`src/rtl/gjk_pkg.sv`:
```
// Shared definitions for the GJK Minkowski support-point controller.
//   COORD_W : vertex / position coordinate width (signed)
//   DIR_W   : search direction component width (signed)
//   PROJ_W  : width of a single-shape projection (sum of two products)
//   NVERT   : vertices per shape
package gjk_pkg;

  localparam int COORD_W = 19;
  localparam int DIR_W   = 10;
  localparam int PROJ_W  = 29;
  localparam int NVERT   = 4;

  typedef enum logic [1:0] {
    IDLE   = 2'd0,
    SCAN_A = 2'd1,
    SCAN_B = 2'd2,
    OUT    = 2'd3
  } state_e;

  // -(-512) does not fit in DIR_W bits, so the most negative value clamps
  // to the most positive one instead of wrapping back onto itself.
  function automatic logic [DIR_W-1:0] sat_neg(input logic [DIR_W-1:0] v);
    logic [DIR_W-1:0] r;
    if (v == {1'b1, {(DIR_W-1){1'b0}}}) begin
      r = {1'b0, {(DIR_W-1){1'b1}}};
    end else begin
      r = -v;
    end
    return r;
  endfunction

endpackage

```
`src/rtl/support_scan.sv`:
```
// Single-shape support scan: evaluates one vertex per cycle for NVERT
// cycles and keeps the vertex with the largest projection (v - pos) . dir.
// Ties keep the lowest index.
//   clk, rst         : clock, synchronous active-high reset
//   start            : first scan cycle; vertex 0 is evaluated in this cycle
//   vx, vy           : flattened signed vertices, vertex i at [19i+18:19i]
//   pos_x, pos_y     : shape reference position
//   dir_x, dir_y     : search direction
//   done             : high in the cycle the last vertex is evaluated
//   best_x, best_y   : best vertex so far (final one cycle after done)
//   best_proj        : projection of the best vertex
module support_scan
  import gjk_pkg::*;
(
  input  logic                     clk,
  input  logic                     rst,
  input  logic                     start,
  input  logic [NVERT*COORD_W-1:0] vx,
  input  logic [NVERT*COORD_W-1:0] vy,
  input  logic [COORD_W-1:0]       pos_x,
  input  logic [COORD_W-1:0]       pos_y,
  input  logic [DIR_W-1:0]         dir_x,
  input  logic [DIR_W-1:0]         dir_y,
  output logic                     done,
  output logic [COORD_W-1:0]       best_x,
  output logic [COORD_W-1:0]       best_y,
  output logic [PROJ_W-1:0]        best_proj
);

  localparam logic [1:0] LAST_IDX = 2'(NVERT - 1);

  logic [1:0]                idx_q, idx_d, cur_idx;
  logic                      busy_q, busy_d;
  logic                      active, take;
  logic [COORD_W-1:0]        v_x, v_y;
  logic signed [COORD_W:0]   diff_x, diff_y;
  logic signed [PROJ_W-1:0]  px, py, proj;
  logic [COORD_W-1:0]        best_x_q, best_x_d, best_y_q, best_y_d;
  logic signed [PROJ_W-1:0]  best_proj_q, best_proj_d;

  assign active  = start | busy_q;
  assign cur_idx = start ? 2'd0 : idx_q;
  assign done    = active && (cur_idx == LAST_IDX);

  always_comb begin
    v_x    = vx[COORD_W*int'(cur_idx) +: COORD_W];
    v_y    = vy[COORD_W*int'(cur_idx) +: COORD_W];
    diff_x = $signed({v_x[COORD_W-1], v_x}) - $signed({pos_x[COORD_W-1], pos_x});
    diff_y = $signed({v_y[COORD_W-1], v_y}) - $signed({pos_y[COORD_W-1], pos_y});
    px     = PROJ_W'(diff_x) * PROJ_W'($signed(dir_x));
    py     = PROJ_W'(diff_y) * PROJ_W'($signed(dir_y));
    proj   = px + py;
    take   = (cur_idx == 2'd0) || (proj > best_proj_q);
  end

  always_comb begin
    idx_d       = idx_q;
    busy_d      = busy_q;
    best_x_d    = best_x_q;
    best_y_d    = best_y_q;
    best_proj_d = best_proj_q;
    if (active) begin
      idx_d  = cur_idx + 2'd1;
      busy_d = (cur_idx != LAST_IDX);
      if (take) begin
        best_x_d    = v_x;
        best_y_d    = v_y;
        best_proj_d = proj;
      end
    end
  end

  always_ff @(posedge clk) begin
    if (rst) begin
      idx_q       <= '0;
      busy_q      <= 1'b0;
      best_x_q    <= '0;
      best_y_q    <= '0;
      best_proj_q <= '0;
    end else begin
      idx_q       <= idx_d;
      busy_q      <= busy_d;
      best_x_q    <= best_x_d;
      best_y_q    <= best_y_d;
      best_proj_q <= best_proj_d;
    end
  end

  assign best_x    = best_x_q;
  assign best_y    = best_y_q;
  assign best_proj = best_proj_q;

endmodule

```
`src/rtl/minkowski_support_ctrl.sv`:
```
// GJK Minkowski-difference support point sequencer. Scans shape A along d,
// then shape B along -d on one shared support_scan, and returns
// bestA - bestB with projA + projB.
//   clk, rst            : clock, synchronous active-high reset
//   req_valid/req_ready : request handshake (ready only in IDLE)
//   a_vx, a_vy, a_pos_* : shape A vertices (flattened) and position
//   b_vx, b_vy, b_pos_* : shape B vertices (flattened) and position
//   dir_x, dir_y        : search direction
//   res_valid/res_ready : result handshake
//   res_x, res_y        : bestA - bestB (20-bit signed)
//   res_proj            : projA + projB (30-bit signed)
//   query_cnt           : completed result handshakes, wrapping
//
// state  | meaning
// IDLE   | waiting for a request; request inputs are latched on acceptance
// SCAN_A | scanning shape A along d, one vertex per cycle
// SCAN_B | scanning shape B along sat_neg(d); first cycle saves A's result
// OUT    | result presented and held until res_ready
module minkowski_support_ctrl
  import gjk_pkg::*;
#(
  parameter int NVERT = 4,
  parameter int CNT_W = 16
) (
  input  logic                     clk,
  input  logic                     rst,
  input  logic                     req_valid,
  output logic                     req_ready,
  input  logic [NVERT*COORD_W-1:0] a_vx,
  input  logic [NVERT*COORD_W-1:0] a_vy,
  input  logic [COORD_W-1:0]       a_pos_x,
  input  logic [COORD_W-1:0]       a_pos_y,
  input  logic [NVERT*COORD_W-1:0] b_vx,
  input  logic [NVERT*COORD_W-1:0] b_vy,
  input  logic [COORD_W-1:0]       b_pos_x,
  input  logic [COORD_W-1:0]       b_pos_y,
  input  logic [DIR_W-1:0]         dir_x,
  input  logic [DIR_W-1:0]         dir_y,
  output logic                     res_valid,
  input  logic                     res_ready,
  output logic [COORD_W:0]         res_x,
  output logic [COORD_W:0]         res_y,
  output logic [PROJ_W:0]          res_proj,
  output logic [CNT_W-1:0]         query_cnt
);

  state_e                   state_q, state_d;
  logic                     start_q, start_d;
  logic [NVERT*COORD_W-1:0] a_vx_q, a_vx_d, a_vy_q, a_vy_d;
  logic [NVERT*COORD_W-1:0] b_vx_q, b_vx_d, b_vy_q, b_vy_d;
  logic [COORD_W-1:0]       a_pos_x_q, a_pos_x_d, a_pos_y_q, a_pos_y_d;
  logic [COORD_W-1:0]       b_pos_x_q, b_pos_x_d, b_pos_y_q, b_pos_y_d;
  logic [DIR_W-1:0]         dir_x_q, dir_x_d, dir_y_q, dir_y_d;
  logic [COORD_W-1:0]       besta_x_q, besta_x_d, besta_y_q, besta_y_d;
  logic [PROJ_W-1:0]        besta_proj_q, besta_proj_d;
  logic [CNT_W-1:0]         cnt_q, cnt_d;

  logic                     scan_b_sel;
  logic [NVERT*COORD_W-1:0] scan_vx, scan_vy;
  logic [COORD_W-1:0]       scan_pos_x, scan_pos_y;
  logic [DIR_W-1:0]         scan_dir_x, scan_dir_y;
  logic                     scan_done;
  logic [COORD_W-1:0]       scan_best_x, scan_best_y;
  logic [PROJ_W-1:0]        scan_best_proj;

  assign scan_b_sel = (state_q == SCAN_B);
  assign scan_vx    = scan_b_sel ? b_vx_q    : a_vx_q;
  assign scan_vy    = scan_b_sel ? b_vy_q    : a_vy_q;
  assign scan_pos_x = scan_b_sel ? b_pos_x_q : a_pos_x_q;
  assign scan_pos_y = scan_b_sel ? b_pos_y_q : a_pos_y_q;
  assign scan_dir_x = scan_b_sel ? sat_neg(dir_x_q) : dir_x_q;
  assign scan_dir_y = scan_b_sel ? sat_neg(dir_y_q) : dir_y_q;

  support_scan u_scan (
    .clk       (clk),
    .rst       (rst),
    .start     (start_q),
    .vx        (scan_vx),
    .vy        (scan_vy),
    .pos_x     (scan_pos_x),
    .pos_y     (scan_pos_y),
    .dir_x     (scan_dir_x),
    .dir_y     (scan_dir_y),
    .done      (scan_done),
    .best_x    (scan_best_x),
    .best_y    (scan_best_y),
    .best_proj (scan_best_proj)
  );

  always_comb begin
    state_d      = state_q;
    start_d      = 1'b0;
    a_vx_d       = a_vx_q;
    a_vy_d       = a_vy_q;
    b_vx_d       = b_vx_q;
    b_vy_d       = b_vy_q;
    a_pos_x_d    = a_pos_x_q;
    a_pos_y_d    = a_pos_y_q;
    b_pos_x_d    = b_pos_x_q;
    b_pos_y_d    = b_pos_y_q;
    dir_x_d      = dir_x_q;
    dir_y_d      = dir_y_q;
    besta_x_d    = besta_x_q;
    besta_y_d    = besta_y_q;
    besta_proj_d = besta_proj_q;
    cnt_d        = cnt_q;
    case (state_q)
      IDLE: begin
        if (req_valid) begin
          a_vx_d    = a_vx;
          a_vy_d    = a_vy;
          b_vx_d    = b_vx;
          b_vy_d    = b_vy;
          a_pos_x_d = a_pos_x;
          a_pos_y_d = a_pos_y;
          b_pos_x_d = b_pos_x;
          b_pos_y_d = b_pos_y;
          dir_x_d   = dir_x;
          dir_y_d   = dir_y;
          start_d   = 1'b1;
          state_d   = SCAN_A;
        end
      end
      SCAN_A: begin
        if (scan_done) begin
          start_d = 1'b1;
          state_d = SCAN_B;
        end
      end
      SCAN_B: begin
        // The scan registers still hold A's final result during B's first
        // cycle; they are overwritten at the end of it.
        if (start_q) begin
          besta_x_d    = scan_best_x;
          besta_y_d    = scan_best_y;
          besta_proj_d = scan_best_proj;
        end
        if (scan_done) begin
          state_d = OUT;
        end
      end
      OUT: begin
        if (res_ready) begin
          cnt_d   = cnt_q + 1'b1;
          state_d = IDLE;
        end
      end
      default: state_d = IDLE;
    endcase
  end

  always_ff @(posedge clk) begin
    if (rst) begin
      state_q      <= IDLE;
      start_q      <= 1'b0;
      a_vx_q       <= '0;
      a_vy_q       <= '0;
      b_vx_q       <= '0;
      b_vy_q       <= '0;
      a_pos_x_q    <= '0;
      a_pos_y_q    <= '0;
      b_pos_x_q    <= '0;
      b_pos_y_q    <= '0;
      dir_x_q      <= '0;
      dir_y_q      <= '0;
      besta_x_q    <= '0;
      besta_y_q    <= '0;
      besta_proj_q <= '0;
      cnt_q        <= '0;
    end else begin
      state_q      <= state_d;
      start_q      <= start_d;
      a_vx_q       <= a_vx_d;
      a_vy_q       <= a_vy_d;
      b_vx_q       <= b_vx_d;
      b_vy_q       <= b_vy_d;
      a_pos_x_q    <= a_pos_x_d;
      a_pos_y_q    <= a_pos_y_d;
      b_pos_x_q    <= b_pos_x_d;
      b_pos_y_q    <= b_pos_y_d;
      dir_x_q      <= dir_x_d;
      dir_y_q      <= dir_y_d;
      besta_x_q    <= besta_x_d;
      besta_y_q    <= besta_y_d;
      besta_proj_q <= besta_proj_d;
      cnt_q        <= cnt_d;
    end
  end

  // In OUT the scan is idle, so its registers hold B's result stably.
  always_comb begin
    req_ready = (state_q == IDLE);
    res_valid = (state_q == OUT);
    res_x     = '0;
    res_y     = '0;
    res_proj  = '0;
    if (state_q == OUT) begin
      res_x    = {besta_x_q[COORD_W-1], besta_x_q} - {scan_best_x[COORD_W-1], scan_best_x};
      res_y    = {besta_y_q[COORD_W-1], besta_y_q} - {scan_best_y[COORD_W-1], scan_best_y};
      res_proj = {besta_proj_q[PROJ_W-1], besta_proj_q}
               + {scan_best_proj[PROJ_W-1], scan_best_proj};
    end
  end

  assign query_cnt = cnt_q;

endmodule

```
`config.mk`:
```
export PLATFORM = ihp-sg13g2
export DESIGN_NAME = minkowski_support_ctrl
export DESIGN_NICKNAME = d
export VERILOG_FILES = /design/src/rtl/gjk_pkg.sv /design/src/rtl/support_scan.sv /design/src/rtl/minkowski_support_ctrl.sv
export SDC_FILE = /design/constraint.sdc
export NUM_CORES = 2
export LEC_CHECK = 0
export CAP_MARGIN = 30
export CORE_MARGIN = 30
export CORE_UTILIZATION = 38
export DETAILED_ROUTE_END_ITERATION = 10
export DONT_BUFFER_PORTS = 1
export HOLD_SLACK_MARGIN = 0.02
export SYNTH_ARGS = -nofsm -noshare
export SYNTH_HDL_FRONTEND = slang
export SYNTH_HIERARCHICAL = 1
export SYNTH_SLANG_ARGS = --single-unit
```
`constraint.sdc`:
```
create_clock -name clk -period 15.55 [get_ports clk]
set_input_delay 3.11 -clock clk [delete_from_list [all_inputs] [get_ports clk]]
set_output_delay 3.11 -clock clk [all_outputs]
set_load 0.01 [all_outputs]
```
==> reports/metrics.yaml <==
drv_fanout: 2
min_from: "b_vy_q[64]$_SDFFE_PP0P_"
min_period_ns: 11.47
cp_data_arrival_time_ns: 11.66
drive_above_1_share_pct: 1.86
yosys_warnings: 4
relSlewSlack_pct: 52.6
synthDistinctLibCells: 42
drt-total-wl_mm: 303
maxSlewViolCount: 0
io_buffer_count: 0
die_w_um: 597
min_path_type: "flip-flop to flip-flop"
finalCritPeriodShare_pct: 73.8
rr_worst_depth: 57
fmax_ghz: 0.0872
antenna_cells: 0
grt_usage_pct: 10.6
grt_pass1_vias: 58200
vias: 60700
ctsResizeCount: 0
outcome: "finished with violations"
wl_per_cell_um: 33.3
dp_hpwl_mm: 257
start_util_pct: 38.3
clock-sinks: 556
endpoint_kind: "flip-flop"
clk_pin_slew_worst_paths_ns: 0.03
dieHeight_um: 597
cp_slowest_stage_delay_ns: 0.70
finalSetupTns_ns: 0
htreeDepth: 4
post-cts-setup-buffers: 0
worstReg2RegEnd: "u_scan/best_x[9]$_SDFFE_PP0P_"
drtPass1Iterations: 7
hold_buffers: 0
timing.rr.start: "state_q[1]$_SDFFE_PP0P_"
skew_ns: 0.0694
worst-setup-path-type: "flip-flop to flip-flop"
cts_buffer_depth: 3
cp_max_fo: 8
ys_seq_elements: 556
syn_inst: 8951
final_cell_mix: "nand2_1 (1676), a21oi_1 (958), xnor2_1 (719)"
p_per_area_nw_per_um2: 69.8
clk_latency_ns: 0.41
worst_path_max_delay_cell: "nor2b_1"
metal2_length_mm: 136
vias_per_cell: 6.67
ant_nets: 0
rrSetupSlack_ns: 4.08
finalSetupViolCount: 0
antenna_found_initial: 7
ir_worst_vdd_mv: 9.08
taps: 0
hold_viol_final: 0
seq_area_frac_synth_pct: 24.9
io-pin-count: 492
violations: "max-fanout violations"
synth.avg_cell_area_um2: 12.2
rows: 141
final_common_cell: "nand2_1"
core_area_um2: 286000
syn2layout_area_growth_pct: 3.00
grt_pass1_wl_mm: 437
grt_max_degree: 557
min_path_cells: 2
critPathRequiredTime_ns: 15.74
gr-total-overflow: 0
rsz0062_at_grt: "false"
ys.flop_type: "dfrbpq_1"
holdPathEnd: "b_vy_q[64]$_SDFFE_PP0P_"
worstMarginPinSlew_ns: 1.19
cts_tree: "built"
die_area_um2: 356000
gp_congestion: 0.619
finalHoldWorstSlack_ns: 0.295
wl_metal4_mm: 19.5
drc: 0
nNetsFinal: 9493
start_kind: "flip-flop"
maxCapViolCount: 0
cts-root-buf: "buf_16"
metal3_length_mm: 147
p_leak_nw: 11200
cts_made_buffers: 87
netlist_area_um2: 109000
drtIter0Drc: 4346
[how the worst max path moves through the flow]
stage                            startpoint                          endpoint  slack (ns)
detailed placement  state_q[1]$_SDFFE_PP0P_    u_scan/best_x[10]$_SDFFE_PP0P_        4.26
CTS                 state_q[1]$_SDFFE_PP0P_     u_scan/best_x[9]$_SDFFE_PP0P_        4.21
finish              state_q[1]$_SDFFE_PP0P_     u_scan/best_x[9]$_SDFFE_PP0P_        4.08
floorplan           state_q[1]$_SDFFE_PP0P_  u_scan/best_proj[9]$_SDFFE_PP0P_        8.17
global route        state_q[1]$_SDFFE_PP0P_     u_scan/best_x[9]$_SDFFE_PP0P_        2.97
global placement    state_q[1]$_SDFFE_PP0P_    u_scan/best_x[15]$_SDFFE_PP0P_        4.42
[worst max-delay path: cells and delay by family, from the launching register on]
kind                   cells  cell delay (ns)
AO/OA/AOI/OAI             28             4.54
XOR/XNOR                   7             1.32
buffers and inverters     11             2.64
flip-flops                 1             0.21
multiplexers               3             0.62
AND/OR/NAND/NOR            8             1.92
[flip-flops by register name, indices dropped and copies added (netlist names), 16 cells and up]
signal / cells
a_vx_q: 76
a_vy_q: 76
b_vx_q: 76
b_vy_q: 76
besta_proj_q: 29
u_scan/best_proj: 29
a_pos_x_q: 19
a_pos_y_q: 19
b_pos_x_q: 19
b_pos_y_q: 19
besta_x_q: 19
besta_y_q: 19
u_scan/best_x: 19
u_scan/best_y: 19
query_cnt: 16
[synthesized netlist by cell type, types with 197 or more instances]
library cell  instances  area [µm²]
xnor2_1             719       10400
xor2_1              232        3370
mux2_1              315        5720
a21o_1              208        2640
nor2_1              634        4600
a21oi_1             958        8690
dfrbpq_1            556       27200
inv_1               197        1070
buf_1               826        5990
nand3_1             301        2730
o21ai_1             588        5330
nand2_1            1676       12200
[routing by layer]
layer	track usage [%]	vias to the layer above	part of all wire, %
Metal1	-	30000	-
Metal2	23.4	28000	45
Metal3	18.7	2541	48
Metal4	0.621	77	6.4
Metal5	0.0851	-	0.36
[logic make-up (layout without fill, tap and decap cells)]
logic type                after synthesis  count (layout)  share of synthesized area, %
muxes                                 315             315                          5.22
xor gates and xnor gates              951             951                          12.6
AOI/OAI and AO/OA                    2064            2064                          18.9
DFF                                   556             556                          24.9
buffers and inverters                1262             856                          9.43
and+or+nand+nor                      3801            3801                          29.0
other                                   2             556                        0.0133
[report_power, final]
group,internal [mW],total (mW),switching [mW]
registers,2.06,2.12,0.0588
clock network,0.910,1.39,0.466
logic,1.61,4.36,2.75
total,4.58,7.87,3.28
[final cells by class]
class / count / area (µm²)
repair buffers: 556 / 4050
tie cells: 556 / 4040
inverters: 201 / 1100
clock buffers: 98 / 4420
flip-flops and latches: 556 / 27200
multi-input cells: 7131 / 71800
clock inverters: 1 / 5.44
fillers: 18500 / 173000
[stage by stage]
stage               instance area (µm²)  setup slack [ns]  util [%]  instances  power (mW)
CTS                              113000              4.21      39.4       9098        7.84
global placement                 108000              4.42      37.9       8999        6.36
floorplan                        113000              8.17         -       9505        5.73
global route                     113000              2.97      39.4       9099        8.40
finish                           113000              4.08      39.4       9099        7.87
detailed placement               108000              4.26      37.9       8999        6.45
Power figures use the tool's default switching activity.
